File: config.mk
export PLATFORM = asap7
export DESIGN_NAME = uart_tx_buffered
export DESIGN_NICKNAME = d
export VERILOG_FILES = /design/src/rtl/uart_tx_buffered.sv
export SDC_FILE = /design/constraint.sdc
export NUM_CORES = 1
export LEC_CHECK = 0
export BUFFER_PORTS_ARGS = -buffer_cell BUFx2_ASAP7_75t_R
export CORE_UTILIZATION = 31
export CORNER = WC
export DETAILED_ROUTE_END_ITERATION = 12
export GPL_ROUTABILITY_DRIVEN = 0
export SYNTH_ARGS = -nofsm -noshare
export SYNTH_HDL_FRONTEND = slang
export SYNTH_SLANG_ARGS = --single-unit
File: constraint.sdc
# times in ps, capacitances in fF
create_clock -name clk -period 990 [get_ports clk]
set_input_delay 0 -clock clk [delete_from_list [all_inputs] [get_ports clk]]
set_output_delay 0 -clock clk [all_outputs]
set_load 3 [all_outputs]
File: src/rtl/uart_tx_buffered.sv
// Buffered 8N1 UART transmitter: a byte FIFO feeding a start/data/stop serializer.
// tx is registered; queued bytes are sent back to back with no idle gap between frames.
module uart_tx_buffered #(
  parameter int CLK_FREQ   = 50_000_000,
  parameter int BAUD_RATE  = 115_200,
  parameter int FIFO_DEPTH = 16
) (
  input  logic                        clk,
  input  logic                        rst_n,
  input  logic                        in_valid,
  input  logic [7:0]                  in_data,
  output logic                        in_ready,
  output logic                        tx,
  output logic                        tx_busy,
  output logic [$clog2(FIFO_DEPTH):0] fifo_count
);

  localparam int DIV = CLK_FREQ / BAUD_RATE;
  localparam int AW  = $clog2(FIFO_DEPTH);
  localparam int CW  = AW + 1;
  localparam int BW  = (DIV > 1) ? $clog2(DIV) : 1;

  typedef enum logic [1:0] {IDLE, START, DATA, STOP} state_t;

  state_t        state;
  state_t        state_next;
  logic [BW-1:0] baud_cnt;
  logic [2:0]    bit_idx;
  logic [2:0]    bit_idx_next;
  logic [7:0]    shift;
  logic [7:0]    mem [FIFO_DEPTH];
  logic [AW-1:0] wr_ptr;
  logic [AW-1:0] rd_ptr;
  logic          bit_end;
  logic          fifo_empty;
  logic          push;
  logic          pop;
  logic          tx_d;

  assign bit_end    = (baud_cnt == BW'(DIV - 1));
  assign fifo_empty = (fifo_count == '0);
  // Full test looks at the registered count only: a pop in the same cycle never makes room.
  assign in_ready   = (fifo_count != CW'(FIFO_DEPTH));
  assign push       = in_valid && in_ready;
  assign tx_busy    = (state != IDLE) || !fifo_empty;

  // NOTE: sequential state uses non-blocking assignments so every register sees pre-edge values.
  always_ff @(posedge clk) begin
    if (!rst_n) state <= IDLE;
    else        state <= state_next;
  end

  always_comb begin
    // NOTE: default assignment first so every path drives state_next and no latch is inferred.
    state_next = state;
    case (state)
      IDLE:    if (!fifo_empty) state_next = START;
      START:   if (bit_end) state_next = DATA;
      DATA:    if (bit_end && (bit_idx == 3'd7)) state_next = STOP;
      STOP:    if (bit_end) state_next = fifo_empty ? IDLE : START;
      default: state_next = IDLE;
    endcase
  end

  always_comb begin
    bit_idx_next = bit_idx;
    if (bit_end) begin
      if (state == START)     bit_idx_next = '0;
      else if (state == DATA) bit_idx_next = bit_idx + 3'd1;
    end
  end

  // tx is computed from the upcoming state so the registered line changes on the same edge.
  always_comb begin
    pop = (state_next == START) && ((state == IDLE) || (state == STOP));
    case (state_next)
      START:   tx_d = 1'b0;
      DATA:    tx_d = shift[bit_idx_next];
      default: tx_d = 1'b1;
    endcase
  end

  always_ff @(posedge clk) begin
    if (!rst_n) begin
      tx         <= 1'b1;
      baud_cnt   <= '0;
      bit_idx    <= '0;
      shift      <= '0;
      wr_ptr     <= '0;
      rd_ptr     <= '0;
      fifo_count <= '0;
    end else begin
      tx      <= tx_d;
      bit_idx <= bit_idx_next;
      if ((state == IDLE) || bit_end) baud_cnt <= '0;
      else                            baud_cnt <= baud_cnt + BW'(1);
      if (pop) begin
        shift  <= mem[rd_ptr];
        rd_ptr <= rd_ptr + AW'(1);
      end
      if (push) wr_ptr <= wr_ptr + AW'(1);
      case ({push, pop})
        2'b10:   fifo_count <= fifo_count + CW'(1);
        2'b01:   fifo_count <= fifo_count - CW'(1);
        default: fifo_count <= fifo_count;
      endcase
    end
  end

  // NOTE: FIFO storage has no reset; pointers and count decide which entries are meaningful.
  always_ff @(posedge clk) begin
    if (rst_n && push) mem[wr_ptr] <= in_data;
  end

endmodule
Yosys cells after proc, flatten, opt, wreduce, memory -nomap -nowiden
Memory sizes are Yosys's and may differ from the RTL's. A register that Yosys moved wholly into a read port is not among the register bits.
Cells that the tools add are included.
- input bits: 11
- bits in registers: 28
- memories kept: 1
- output and inout bits: 8
- RAM bits: 128
- add/sub/neg operators: 6
- bitwise gates (word level): 1
- reduce and logical (&&, ||, !) cells: 14
- mux-type cells: 15
- $lt $le $gt $ge: 1
- eq/ne operators: 10
- memory list (memory ; depth ; width ; rd ports ; clocked after Yosys merged registers in ; wr ports ; line ; text):
    mem ; 16 ; 8 ; 1 ; 1 ; 1 ; 31 ; logic [7:0] mem [FIFO_DEPTH];
- operators with widths (operator ; count):
    one-hot mux 5 bit (2 select lines) ; 1
    adder 9 x 1 -> 9 bit (second input constant) ; 1
    == test 9 bit (second input constant) ; 1
    2-to-1 mux 3 bit ; 3
    adder 4 x 1 -> 4 bit (second input constant) ; 2
    == test 2 bit (second input constant) ; 4
    2-to-1 mux 2 bit ; 4
    one-hot mux 2 bit (4 select lines) ; 1
    == test 2 x 1 -> 1 bit (second input constant) ; 3
    adder 5 x 1 -> 5 bit (second input constant) ; 1
    zero test 5 bit ; 1
    inequality test 5 bit (second input constant) ; 1
    subtractor 5 x 1 -> 5 bit (second input constant) ; 1
    logical AND 1 bit ; 4
    < comparator 3 x 4 -> 1 bit (second input constant) ; 1
    2-to-1 mux 1 bit ; 4
    nonzero test 2 bit ; 2
    adder 3 x 1 -> 3 bit (second input constant) ; 1
    binary-select mux 1 bit (select 3 bit) ; 1
    == test 3 bit (second input constant) ; 1
    logical OR 1 bit ; 3
    zero test 1 bit ; 2
    zero test 2 bit ; 1
    one-hot mux 1 bit (2 select lines) ; 1
    2 further kinds ; 2

Depth between registers and ports, before layout
Gate-level depths: netlist of run 1.
- depth in word-level cells: 8
- gate-level depth with buffers: 11
- mapped depth without buffers: 11

Least setup slack after synthesis of run 1
No wires, ideal clock.
- path kind: reg2reg
- from: register fifo_count[3]
- to: register fifo_count[3]
- arrival: 543.2 ps
- data required time: 960.0 ps
- period minus slack after synthesis: 573.1 ps
- cell stages (with the launch flop): 12
- path slack: 416.9 ps
- path buffers: 0
- setup time: 30.0 ps
- cell sequence: DFFHQNx1 -> AND5x1 -> OR2x2 -> OA31x2 -> NOR2x1 -> FAx1 -> INVx1 -> FAx1 -> INVx1 -> AND3x1 -> OR3x1 -> AOI21x1
- cells in the longest elaborated chain, start to end: 8
- ends and longest elaborated chain (item ; line ; text):
    start: declaration ; 15 ; output logic [$clog2(FIFO_DEPTH):0] fifo_count
    start signal: assignment ; 103 ; 2'b10: fifo_count <= fifo_count + CW'(1);
    start signal: assignment ; 104 ; 2'b01: fifo_count <= fifo_count - CW'(1);
    start signal: assignment ; 105 ; default: fifo_count <= fifo_count;
    zero test 5 bit ; 41 ; assign fifo_empty = (fifo_count == '0);
    2-to-1 mux 1 bit ; 60 ; STOP: if (bit_end) state_next = fifo_empty ? IDLE : START;
    2-to-1 mux 2 bit ; 60 ;
    one-hot mux 2 bit (4 select lines) ; 56 ; case (state)
    == test 2 x 1 -> 1 bit ; 75 ; pop = (state_next == START) && ((state == IDLE) || (state == STOP));
    logical AND 1 bit ; 75 ;
    == test 2 x 1 -> 1 bit or == test 2 bit (tied branches) ; 102 ; case ({push, pop})
    one-hot mux 5 bit (2 select lines) or nonzero test 2 bit (tied branches) ; -- ;
Parallel ways exist; a longest one is shown, timed or not.
A chain may end at the register's enable or synchronous reset.

Worst setup path in the final report of run 1
- from: register state[1]
- to: register fifo_count[3]
- cells in the longest elaborated chain, start to end: 6
- ends and longest elaborated chain (item ; line ; text):
    start: declaration ; 25 ; state_t state;
    start signal: assignment ; 50 ; else state <= state_next;
    == test 2 bit (tied with other cells) ; 56, 75 ;
    one-hot mux 2 bit (4 select lines) ; 56 ;
    == test 2 x 1 -> 1 bit ; 75 ;
    logical AND 1 bit * ; 75 ;
    == test 2 x 1 -> 1 bit or == test 2 bit (tied branches) ; 102 ;
    one-hot mux 5 bit (2 select lines) or nonzero test 2 bit (tied branches) ; -- ;
Mark *: on every way between the ends. The rest lies on a longest branch, timed or not.

==> results.yml, run 1 <==
logic_synthesis:
  yosysWarnings: 1
  synth_ff_type: "DFFHQNx1"
  synth_cells: 942
  synth_area_um2: 116
  ys_types: 37
  syn_nets: 955
  async_flop_share_pct: 0
  ys_seq_area_share_pct: 41.1
  syn_avg_cell_area_um2: 0.123
  synth_seq_cells: 164
floorplanning:
  initial_core_util_pct: 31.4
  row_count: 71
  dieArea_um2: 456
  io_pins: 19
  die_h_um: 21.4
  die_w_um: 21.4
  core_um2: 371
power_and_ir_drop:
  powerDensity_nw_per_um2: 4470
  p_switching_uw: 177
  seq_power_share_pct: 40.9
  swShare_pct: 31.6
  irDropWorstVdd_mv: 1.56
  power_uw: 559
  p_comb_share_pct: 34.9
  p_int_uw: 381
  p_leak_uw: 1.49
  pwr-share-clk_pct: 24.2
global_routing:
  grt-ovfl-total: 0
  grt_use_total_pct: 6.03
  grt_pass1_wl_mm: 3.52
  grt_pass1_vias: 6848
  grt_start_max_net_pins: 65
sta:
  fmax_mhz: 1340
  slew_headroom_pct: 27.7
  fin_worst_skew_ps: 9.32
  drv_slew: 0
  rsz0062_at_grt: "false"
  period_needed_ps: 748
  hold_violations: 0
  finalSetupTns_ps: 0
  worstMarginPinSlew_ps: 231
  timing.final.crit_share_pct: 75.6
  hold_ws_ps: 2.58
  setup_violations: 0
placement:
  portBuffers: 18
  dp_hpwl_mm: 1.38
  place_inst: 1040
critical_path:
  worstPathRequired_ps: 1097
  crit_fanout: 24
  worstPathCellList: "NAND2x1 > OR2x2 > OA31x2 > NOR2x1 > FAx1 > INVx1 > FAx1 > INVx1 > AND3x1 > OR3x1 > AOI21x1"
  reg2reg_slack_ps: 242
  cpPeakStageDelay_ps: 140
  crit_type: "flip-flop to flip-flop"
  crit_slowest_cell: "DFFHQNx1"
  end_kind: "flip-flop"
  arrival_ps: 855
  worstSetupStartpointType: "flip-flop"
clock_tree:
  cts_buffers: 17
  cts_tree: "built"
  h-tree-depth: 4
  clk_pin_slew_ps: 28
  cts_setup_buffers: 0
  ctsResizeCount: 0
  ctsHoldBuffers: 32
  insertion_delay_ps: 128
  clock-sinks: 164
  cts_buffer_depth: 2
  cts_root_buf: "BUFx4"
drt:
  wl_per_cell_um: 2.02
  ant_nets: 0
  drt-total-wl_mm: 2.23
  dr.pass1.iters: 4
  drcViolationCount: 0
  vias: 7837
  drt_iter0_markers: 156
  vias_per_cell: 7.11
layout:
  final_cell_mix: "DFFHQNx1 (163), AO21x1 (128), NOR2x1 (104)"
  multi_input_area_um2: 59.1
  fin_nets: 962
  mostFrequentLayoutCell: "DFFHQNx1"
  drive_gt1_share_pct: 25.7
  fin_util_pct: 33.8
  final_cells: 1103
  n_antenna_cell: 0
  nFillCells: 1698
  seqCellArea_um2: 47.9
  area_growth_pct: 7.77
job:
  cap_violations: 0
hold_path:
  hold_path_class: "input pin to flip-flop"
run_status:
  status: "finished clean"
[final timing paths]
| path | startpoint | endpoint | cells after the start |
|---|---|---|---|
| worst max-delay path | state[1] | fifo_count[3] | 11 |
| worst min register to register | mem[3][1] | mem[3][1] | 2 |
| worst min-delay path | in_data[2] | mem[2][2] | 4 |
| worst max register to register | state[1] | fifo_count[3] | 11 |
[power groups by stage]
stage / Sequential [uW] / Clock (uW) / Combinational (uW)
2_1_floorplan: 229 / 0 / 179
3_3_place_gp: 234 / 0 / 192
3_5_place_dp: 235 / 0 / 192
4_1_cts: 229 / 137 / 196
5_1_grt: 231 / 142 / 206
6_report: 229 / 135 / 195
[metal layers]
layer / share of wire, % / wire length (um) / vias to the layer above / global-route usage [%]
M2: 47 / 1060 / 4332 / 15.7
M6: 0 / 0 / 0 / 0
M5: 1.1 / 24 / 0 / 1.13
M1: - / - / 3164 / -
M3: 45 / 997 / 319 / 11.0
M7: 0 / 0 / - / 0
M4: 6.9 / 155 / 22 / 1.67
[state kept, by name, summed over array words and instances, names as in the netlist]
| signal | count |
|---|---|
| mem | 128 |
| baud_cnt | 9 |
| shift | 8 |
| fifo_count | 5 |
| rd_ptr | 4 |
| wr_ptr | 4 |
| bit_idx | 3 |
| state | 2 |
| tx | 1 |
[through the flow]
stage	instance area, um^2	setup slack, ps
after CTS	125	248
after detailed placement	117	244
final	125	242
after floorplan	116	417
after global placement	117	254
after global routing	125	215
[cells by family (layout without fill, tap and decap cells)]
kind of cell | after synthesis | in the layout | share of synthesized area [%]
AO/OA/AOI/OAI | 252 | 252 | 21.9
AND/OR/NAND/NOR | 354 | 354 | 27.2
flip-flops | 164 | 164 | 41.1
XOR/XNOR | 10 | 10 | 1.38
buffers and inverters | 160 | 179 | 8.00
adder cells (fa/ha/maj) | 2 | 2 | 0.351
[final cells by class]
class                   instances  area share, %
clock inverters                10           1.49
clock buffers                  21           3.27
repair buffers                 56           3.32
inverters                      92           3.22
multi-input cells             618           47.2
flip-flops and latches        164           38.2
well taps                     142           3.31
[Yosys cell counts, types with 3 or more instances]
| library cell | count | share of area, % |
|---|---|---|
| INVx1 | 91 | 3.4 |
| OR2x2 | 5 | 0.38 |
| DFFHQNx1 | 164 | 41 |
| AND3x1 | 45 | 3.4 |
| OA21x2 | 34 | 3.0 |
| NOR2x1 | 104 | 7.8 |
| AND5x1 | 3 | 0.30 |
| OA211x2 | 73 | 7.3 |
| XNOR2x2 | 8 | 1.1 |
| AND4x1 | 5 | 0.44 |
| OA22x2 | 3 | 0.38 |
| BUFx2 | 62 | 3.9 |
| OR3x1 | 55 | 4.1 |
| NAND2x1 | 97 | 7.3 |
| OR4x1 | 4 | 0.35 |
| OAI21x1 | 6 | 0.60 |
| AND2x2 | 27 | 2.0 |
| AO21x1 | 128 | 9.6 |
[critical path, delay by kind of cell (launching register included)]
family                   cells  cell delay, ps
AO/OA/AOI/OAI                2             127
flip-flops                   1             140
buffers and inverters        2              72
adder cells (fa/ha/maj)      2              95
AND/OR/NAND/NOR              5             289
(Power assumes the default switching activity.)
==> run 2: changes to the inputs <==
--- a/config.mk
+++ b/config.mk
@@ -5,6 +5,7 @@
 export SDC_FILE = /design/constraint.sdc
 export NUM_CORES = 1
 export LEC_CHECK = 0
+export ABC_AREA = 1
 export BUFFER_PORTS_ARGS = -buffer_cell BUFx2_ASAP7_75t_R
 export CORE_UTILIZATION = 31
 export CORNER = WC
==> constraint.sdc (replaced) <==
# times in ps, capacitances in fF
create_clock -name clk -period 660 [get_ports clk]
set_input_delay 0 -clock clk [delete_from_list [all_inputs] [get_ports clk]]
set_output_delay 0 -clock clk [all_outputs]
set_load 3 [all_outputs]
==> run 2 against run 1 <==
- sequential share of layout area shrank 1.3 points
- final cell count fell by 0.45%
- maximum frequency up 25%
- synthesized cell count decreased by 1.7%
- clock-buffer cell count grew 1
- clock power is 63% higher
- largest cell class unchanged
- largest power group unchanged
==> results.yml, run 2 <==
clock_tree:
  insertion_delay_ps: 127
  clk_pin_slew_ps: 25
  cts_tree: "built"
  clock-sinks: 164
  cts_buffers: 17
  cts_buffer_depth: 2
  cts_root_buf: "BUFx4"
  h-tree-depth: 4
sta:
  drv_slew: 0
  worstMarginPinSlew_ps: 257
  finalSetupTns_ps: 0
  fin_worst_skew_ps: 8.87
  period_needed_ps: 600
  setup_violations: 0
  timing.final.crit_share_pct: 91.0
  hold_violations: 0
  rsz0062_at_grt: "false"
  slew_headroom_pct: 19.5
  fmax_mhz: 1670
logic_synthesis:
  yosysMostFrequentCell: "DFFHQNx1"
  ys_seq_area_share_pct: 39.2
  synth_top_cell_by_area: "DFFHQNx1"
  ys_types: 40
  yosys-top-cells-count: "DFFHQNx1 (164), NOR2x1 (135), AOI21x1 (134)"
  synth_ff_type: "DFFHQNx1"
  synth_area_um2: 122
  yosysWarnings: 1
  synth_top_area_share_pct: 39.2
  synth_cells: 926
  synth.area.top_cells: "DFFHQNx1 (39%), AOI21x1 (13%), NOR2x1 (9.7%), AO21x1 (5.7%), OA21x2 (4.8%)"
  syn_nets: 939
  syn_avg_cell_area_um2: 0.132
  synth_seq_cells: 164
  async_flop_share_pct: 0
critical_path:
  worstSetupStartpoint: "baud_cnt[7]"
  worstPathRequired_ps: 762
  end_kind: "flip-flop"
  worstSetupStartpointType: "flip-flop"
  rr_startpoint: "baud_cnt[7]"
  timing.rr.end: "fifo_count[3]"
  reg2reg_slack_ps: 60
  crit_fanout: 7
  worstRegToRegCells: 15
  arrival_ps: 703
  crit_type: "flip-flop to flip-flop"
drt:
  drcViolationCount: 0
  ant_nets: 0
  dr.pass1.iters: 4
  wl_m3_mm: 1.11
  wl_per_cell_um: 2.11
  vias_per_cell: 6.89
  vias: 7570
  drt-total-wl_mm: 2.32
  drt_iter0_markers: 155
  wl_m2_mm: 1.06
  wl_m4_um: 133
layout:
  final_cell_mix: "DFFHQNx1 (163), NOR2x1 (135), AOI21x1 (134)"
  largest_register: "mem"
  drive_gt1_share_pct: 22.6
  fin_nets: 953
  top_regs: "mem x128, baud_cnt x9, shift x8"
  area_growth_pct: 6.21
  n_antenna_cell: 0
  fin_util_pct: 33.2
  final_cell_area_um2: 130
  mostFrequentLayoutCell: "DFFHQNx1"
  largest_reg_flops: 128
global_routing:
  grt_start_max_net_pins: 32
  grt_pass1_vias: 6819
  grt_use_total_pct: 6.05
  grt-ovfl-total: 0
  grt_pass1_wl_mm: 3.65
floorplanning:
  die_w_um: 21.8
  core_um2: 391
  row_count: 73
  die_h_um: 21.8
  io_pins: 19
  initial_core_util_pct: 31.3
  dieArea_um2: 477
hold_path:
  hold_path_class: "input pin to flip-flop"
  min_from: "in_data[4]"
  hold_end: "mem[0][4]"
  holdPathStages: 5
run_status:
  status: "finished clean"
placement:
  dp_hpwl_mm: 1.55
  portBuffers: 18
  placed_area_um2: 121
power_and_ir_drop:
  powerDensity_nw_per_um2: 6560
  irDropWorstVdd_mv: 2.12
  p_leak_uw: 1.58
job:
  cap_violations: 0
-- run 2: through the flow --
stage	setup slack [ps]	total power [uW]	cells	hold slack (ps)
3_5_place_dp	58.7	638	1034	66.4
4_1_cts	56.7	855	1097	0.659
3_3_place_gp	66.1	637	1034	67.5
2_1_floorplan	13.2	610	926	9.22
5_1_grt	34.3	879	1098	2.62
6_report	59.7	851	1098	5.67
-- run 2: power breakdown --
part | total (uW) | switching, uW | leakage (uW) | internal, uW
Clock | 220 | 95.9 | 0.113 | 124
Combinational | 304 | 163 | 0.959 | 140
Sequential | 327 | 27.7 | 0.511 | 299
Total | 851 | 287 | 1.58 | 562
-- run 2: how the worst max path moves through the flow --
stage / to / depth (start not counted)
5_1_grt: fifo_count[3] / 15
2_1_floorplan: fifo_count[3] / 15
6_report: fifo_count[3] / 15
4_1_cts: fifo_count[3] / 15
3_3_place_gp: fifo_count[3] / 15
3_5_place_dp: fifo_count[3] / 15
-- run 2: final cells by class --
type                    instances  area [um^2]
inverters                      71         3.37
repair buffers                 76         5.58
clock buffers                  22         4.68
clock inverters                 9         1.74
flip-flops and latches        164         47.8
fillers                      1847          261
multi-input cells             610         62.2
well taps                     146         4.26
-- run 2: logic make-up after synthesis --
| logic type | share of synthesized area (%) |
|---|---|
| AO/OA/AOI/OAI | 28.1 |
| XOR/XNOR | 0.263 |
| adder cells (fa/ha/maj) | 0.334 |
| buffers and inverters | 9.87 |
| flip-flops | 39.2 |
| AND/OR/NAND/NOR | 22.3 |
-- run 2: routing by layer --
metal | share of wire (%) | global-route usage (%) | up-vias
M3 | 48 | 11.5 | 252
M4 | 5.7 | 1.51 | 22
M2 | 46 | 15.3 | 4233
M6 | 0 | 0 | 0
M7 | 0 | 0 | -
M1 | - | - | 3063
M5 | 0.91 | 1.09 | 0
-- run 2: repair_timing --
action | CTS | global route
endpoints found under the hold margin | 131 | 1
hold buffers | 32 | 1
resized for setup | 0 | 0
setup buffers | 0 | 0
-- run 2: critical path, cell delays in order (launching register included) --
cell	delay (ps)
DFFHQNx1	101
INVx2	23
AND3x4	48
INVx3	17
NOR2x2	30
NAND2x2	25
NAND2x2	21
OAI21x1	32
NOR3x2	28
BUFx2	62
FAx1	47
XOR2x2	63
INVx1	15
NOR2x1	20
OAI21x1	23
NOR2x2	18
==> run 3: changes to the inputs <==
==> constraint.sdc (replaced) <==
# times in ps, capacitances in fF
create_clock -name clk -period 570 [get_ports clk]
set_input_delay 0 -clock clk [delete_from_list [all_inputs] [get_ports clk]]
set_output_delay 0 -clock clk [all_outputs]
set_load 3 [all_outputs]
==> run 3 against run 2 <==
- combinational power up 18%
- sequential power up 16%
- hold slack worse by 1.0 ps
- via count up 1.6%
- setup slack worse by 58 ps
- die area unchanged
- flip-flop and latch count unchanged
- routed wire length up 0.26%
- critical path type unchanged
- critical endpoint unchanged
- highest routed layer unchanged
==> results.yml, run 3 (synthesis gave the netlist of run 2 again) <==
placement:
  portBuffers: 18
  dp_hpwl_mm: 1.59
  place_inst: 1063
global_routing:
  grt-ovfl-total: 0
  grt_pass1_vias: 7032
  grt_pass1_wl_mm: 3.66
  grt_use_total_pct: 6.02
  grt_start_max_net_pins: 32
critical_path:
  worstPathCellList: "INVx2 > NOR2x1 > NAND3x1 > NOR2x2 > NAND2x2 > NAND2x2 > OAI21x1 > NOR3x2 > FAx1 > INVx1 > FAx1 > XOR2x2 > INVx2 > NOR2x1 > OAI21x1 > NOR2x2"
  end_kind: "flip-flop"
  timing.rr.end: "fifo_count[3]"
  crit_fanout: 3
  worstSetupStartpointType: "flip-flop"
  worstRegToRegCells: 16
  reg2reg_slack_ps: 1
  worstPathRequired_ps: 672
  crit_slowest_cell: "DFFHQNx1"
  worstSetupStartpoint: "baud_cnt[3]"
  cpPeakStageDelay_ps: 96
  arrival_ps: 670
  cp.buffers_inverters: 3
  crit_type: "flip-flop to flip-flop"
  cpLargestDelayFamily: "simple AND/OR/NAND/NOR gates"
  rr_startpoint: "baud_cnt[3]"
sta:
  worstMarginPinSlew_ps: 243
  timing.final.crit_share_pct: 99.8
  drv_slew: 0
  hold_ws_ps: 4.63
  hold_violations: 0
  fin_worst_skew_ps: 10.0
  period_needed_ps: 569
  rsz0062_at_grt: "true"
  setup_violations: 0
  fmax_mhz: 1760
  slew_headroom_pct: 24.0
floorplanning:
  row_count: 73
  initial_core_util_pct: 31.3
  die_h_um: 21.8
  dieArea_um2: 477
  io_pins: 19
  core_um2: 391
  die_w_um: 21.8
drt:
  wl_m4_um: 125
  drcViolationCount: 0
  wl_per_cell_um: 2.05
  drt-total-wl_mm: 2.32
  wl_m2_mm: 1.06
  dr.pass1.iters: 4
  vias_per_cell: 6.80
  drt_iter0_markers: 154
  vias: 7688
  ant_nets: 0
  wl_m3_mm: 1.11
clock_tree:
  cts_tree: "built"
  cts_root_buf: "BUFx4"
  cts_buffer_depth: 2
  h-tree-depth: 4
  clock-sinks: 164
  insertion_delay_ps: 127
  clk_pin_slew_ps: 27
  cts_buffers: 17
layout:
  largest_reg_flops: 128
  fin_util_pct: 34.0
  top_regs: "mem x128, baud_cnt x9, shift x8"
  mostFrequentLayoutCell: "DFFHQNx1"
  n_antenna_cell: 0
  largest_register: "mem"
  area_growth_pct: 8.66
  drive_gt1_share_pct: 25.3
  final_cell_mix: "DFFHQNx1 (163), NOR2x1 (135), AOI21x1 (134)"
  fin_nets: 985
  final_cells: 1131
hold_path:
  hold_end: "mem[7][0]"
  hold_path_class: "input pin to flip-flop"
  holdPathStages: 6
  min_from: "in_data[0]"
power_and_ir_drop:
  seq_power_share_pct: 37.6
  p_leak_uw: 1.67
  irDropWorstVdd_mv: 2.31
  swShare_pct: 32.9
  pwr-share-clk_pct: 26.9
  p_switching_uw: 331
  power_uw: 1010
  p_comb_share_pct: 35.6
  powerDensity_nw_per_um2: 7590
  p_int_uw: 674
run_status:
  status: "finished clean"
job:
  cap_violations: 0
run 3: cell types whose count changed in the layout (fill, tap and decap cells not counted), sizes merged:
| cell | previous run | this run |
|---|---|---|
| CKINVDC | 4 | 2 |
| INV | 76 | 77 |
| BUF | 98 | 132 |
run 3: power by group through the flow:
stage          Combinational, uW  Clock (uW)  Sequential (uW)
2_1_floorplan                323           0              383
3_3_place_gp                 353           0              388
3_5_place_dp                 354           0              388
4_1_cts                      359         274              379
5_1_grt                      378         284              381
6_report                     358         270              378
run 3: how the worst max path moves through the flow:
stage | endpoint | slack (ps) | depth (start not counted)
final | fifo_count[3] | 1 | 16
after global routing | fifo_count[3] | -26 | 16
after CTS | fifo_count[3] | -0.3 | 16
after detailed placement | fifo_count[3] | -0.2 | 16
after global placement | fifo_count[3] | 7 | 16
after floorplan | fifo_count[3] | -77 | 15
run 3: worst min-delay path, cell delays in order:
cell and delay [ps]:
BUFx2 23, BUFx2 26, BUFx2 35, INVx1 21
NOR2x1 18, AO21x1 28
run 3: per-stage QoR:
| step | instance area, um^2 | setup TNS, ps | setup slack, ps |
|---|---|---|---|
| 2_1_floorplan | 122 | -198 | -76.8 |
| 3_3_place_gp | 124 | 0 | 7.45 |
| 3_5_place_dp | 124 | -0.215 | -0.215 |
| 4_1_cts | 132 | -0.315 | -0.315 |
| 5_1_grt | 133 | -58.7 | -26.2 |
| 6_report | 133 | 0 | 1.41 |
run 3: metal layers:
layer	track usage [%]	part of all wire, %
M2	15.4	46
M3	11.6	48
M4	1.32	5.4
M5	1.03	0.95
M6	0	0
M7	0	0
run 3: what timing repair did:
item / 4_1_cts / 5_1_grt
resized for setup: 1 / 0
setup endpoints to repair: 1 / 3
hold buffers: 30 / 1
setup buffers: 1 / 4
endpoints found under the hold margin: 127 / 1
pin swaps: 0 / 6
run 3: cell type report:
| class | count | area, um^2 |
|---|---|---|
| fill | 1874 | 258 |
| multi-input combinational | 610 | 62.2 |
| sequential | 164 | 47.8 |
| timing repair buffer | 108 | 8.44 |
| clock buffer | 24 | 5.28 |
| tap | 146 | 4.26 |
| inverter | 71 | 3.38 |
| clock inverter | 8 | 1.25 |
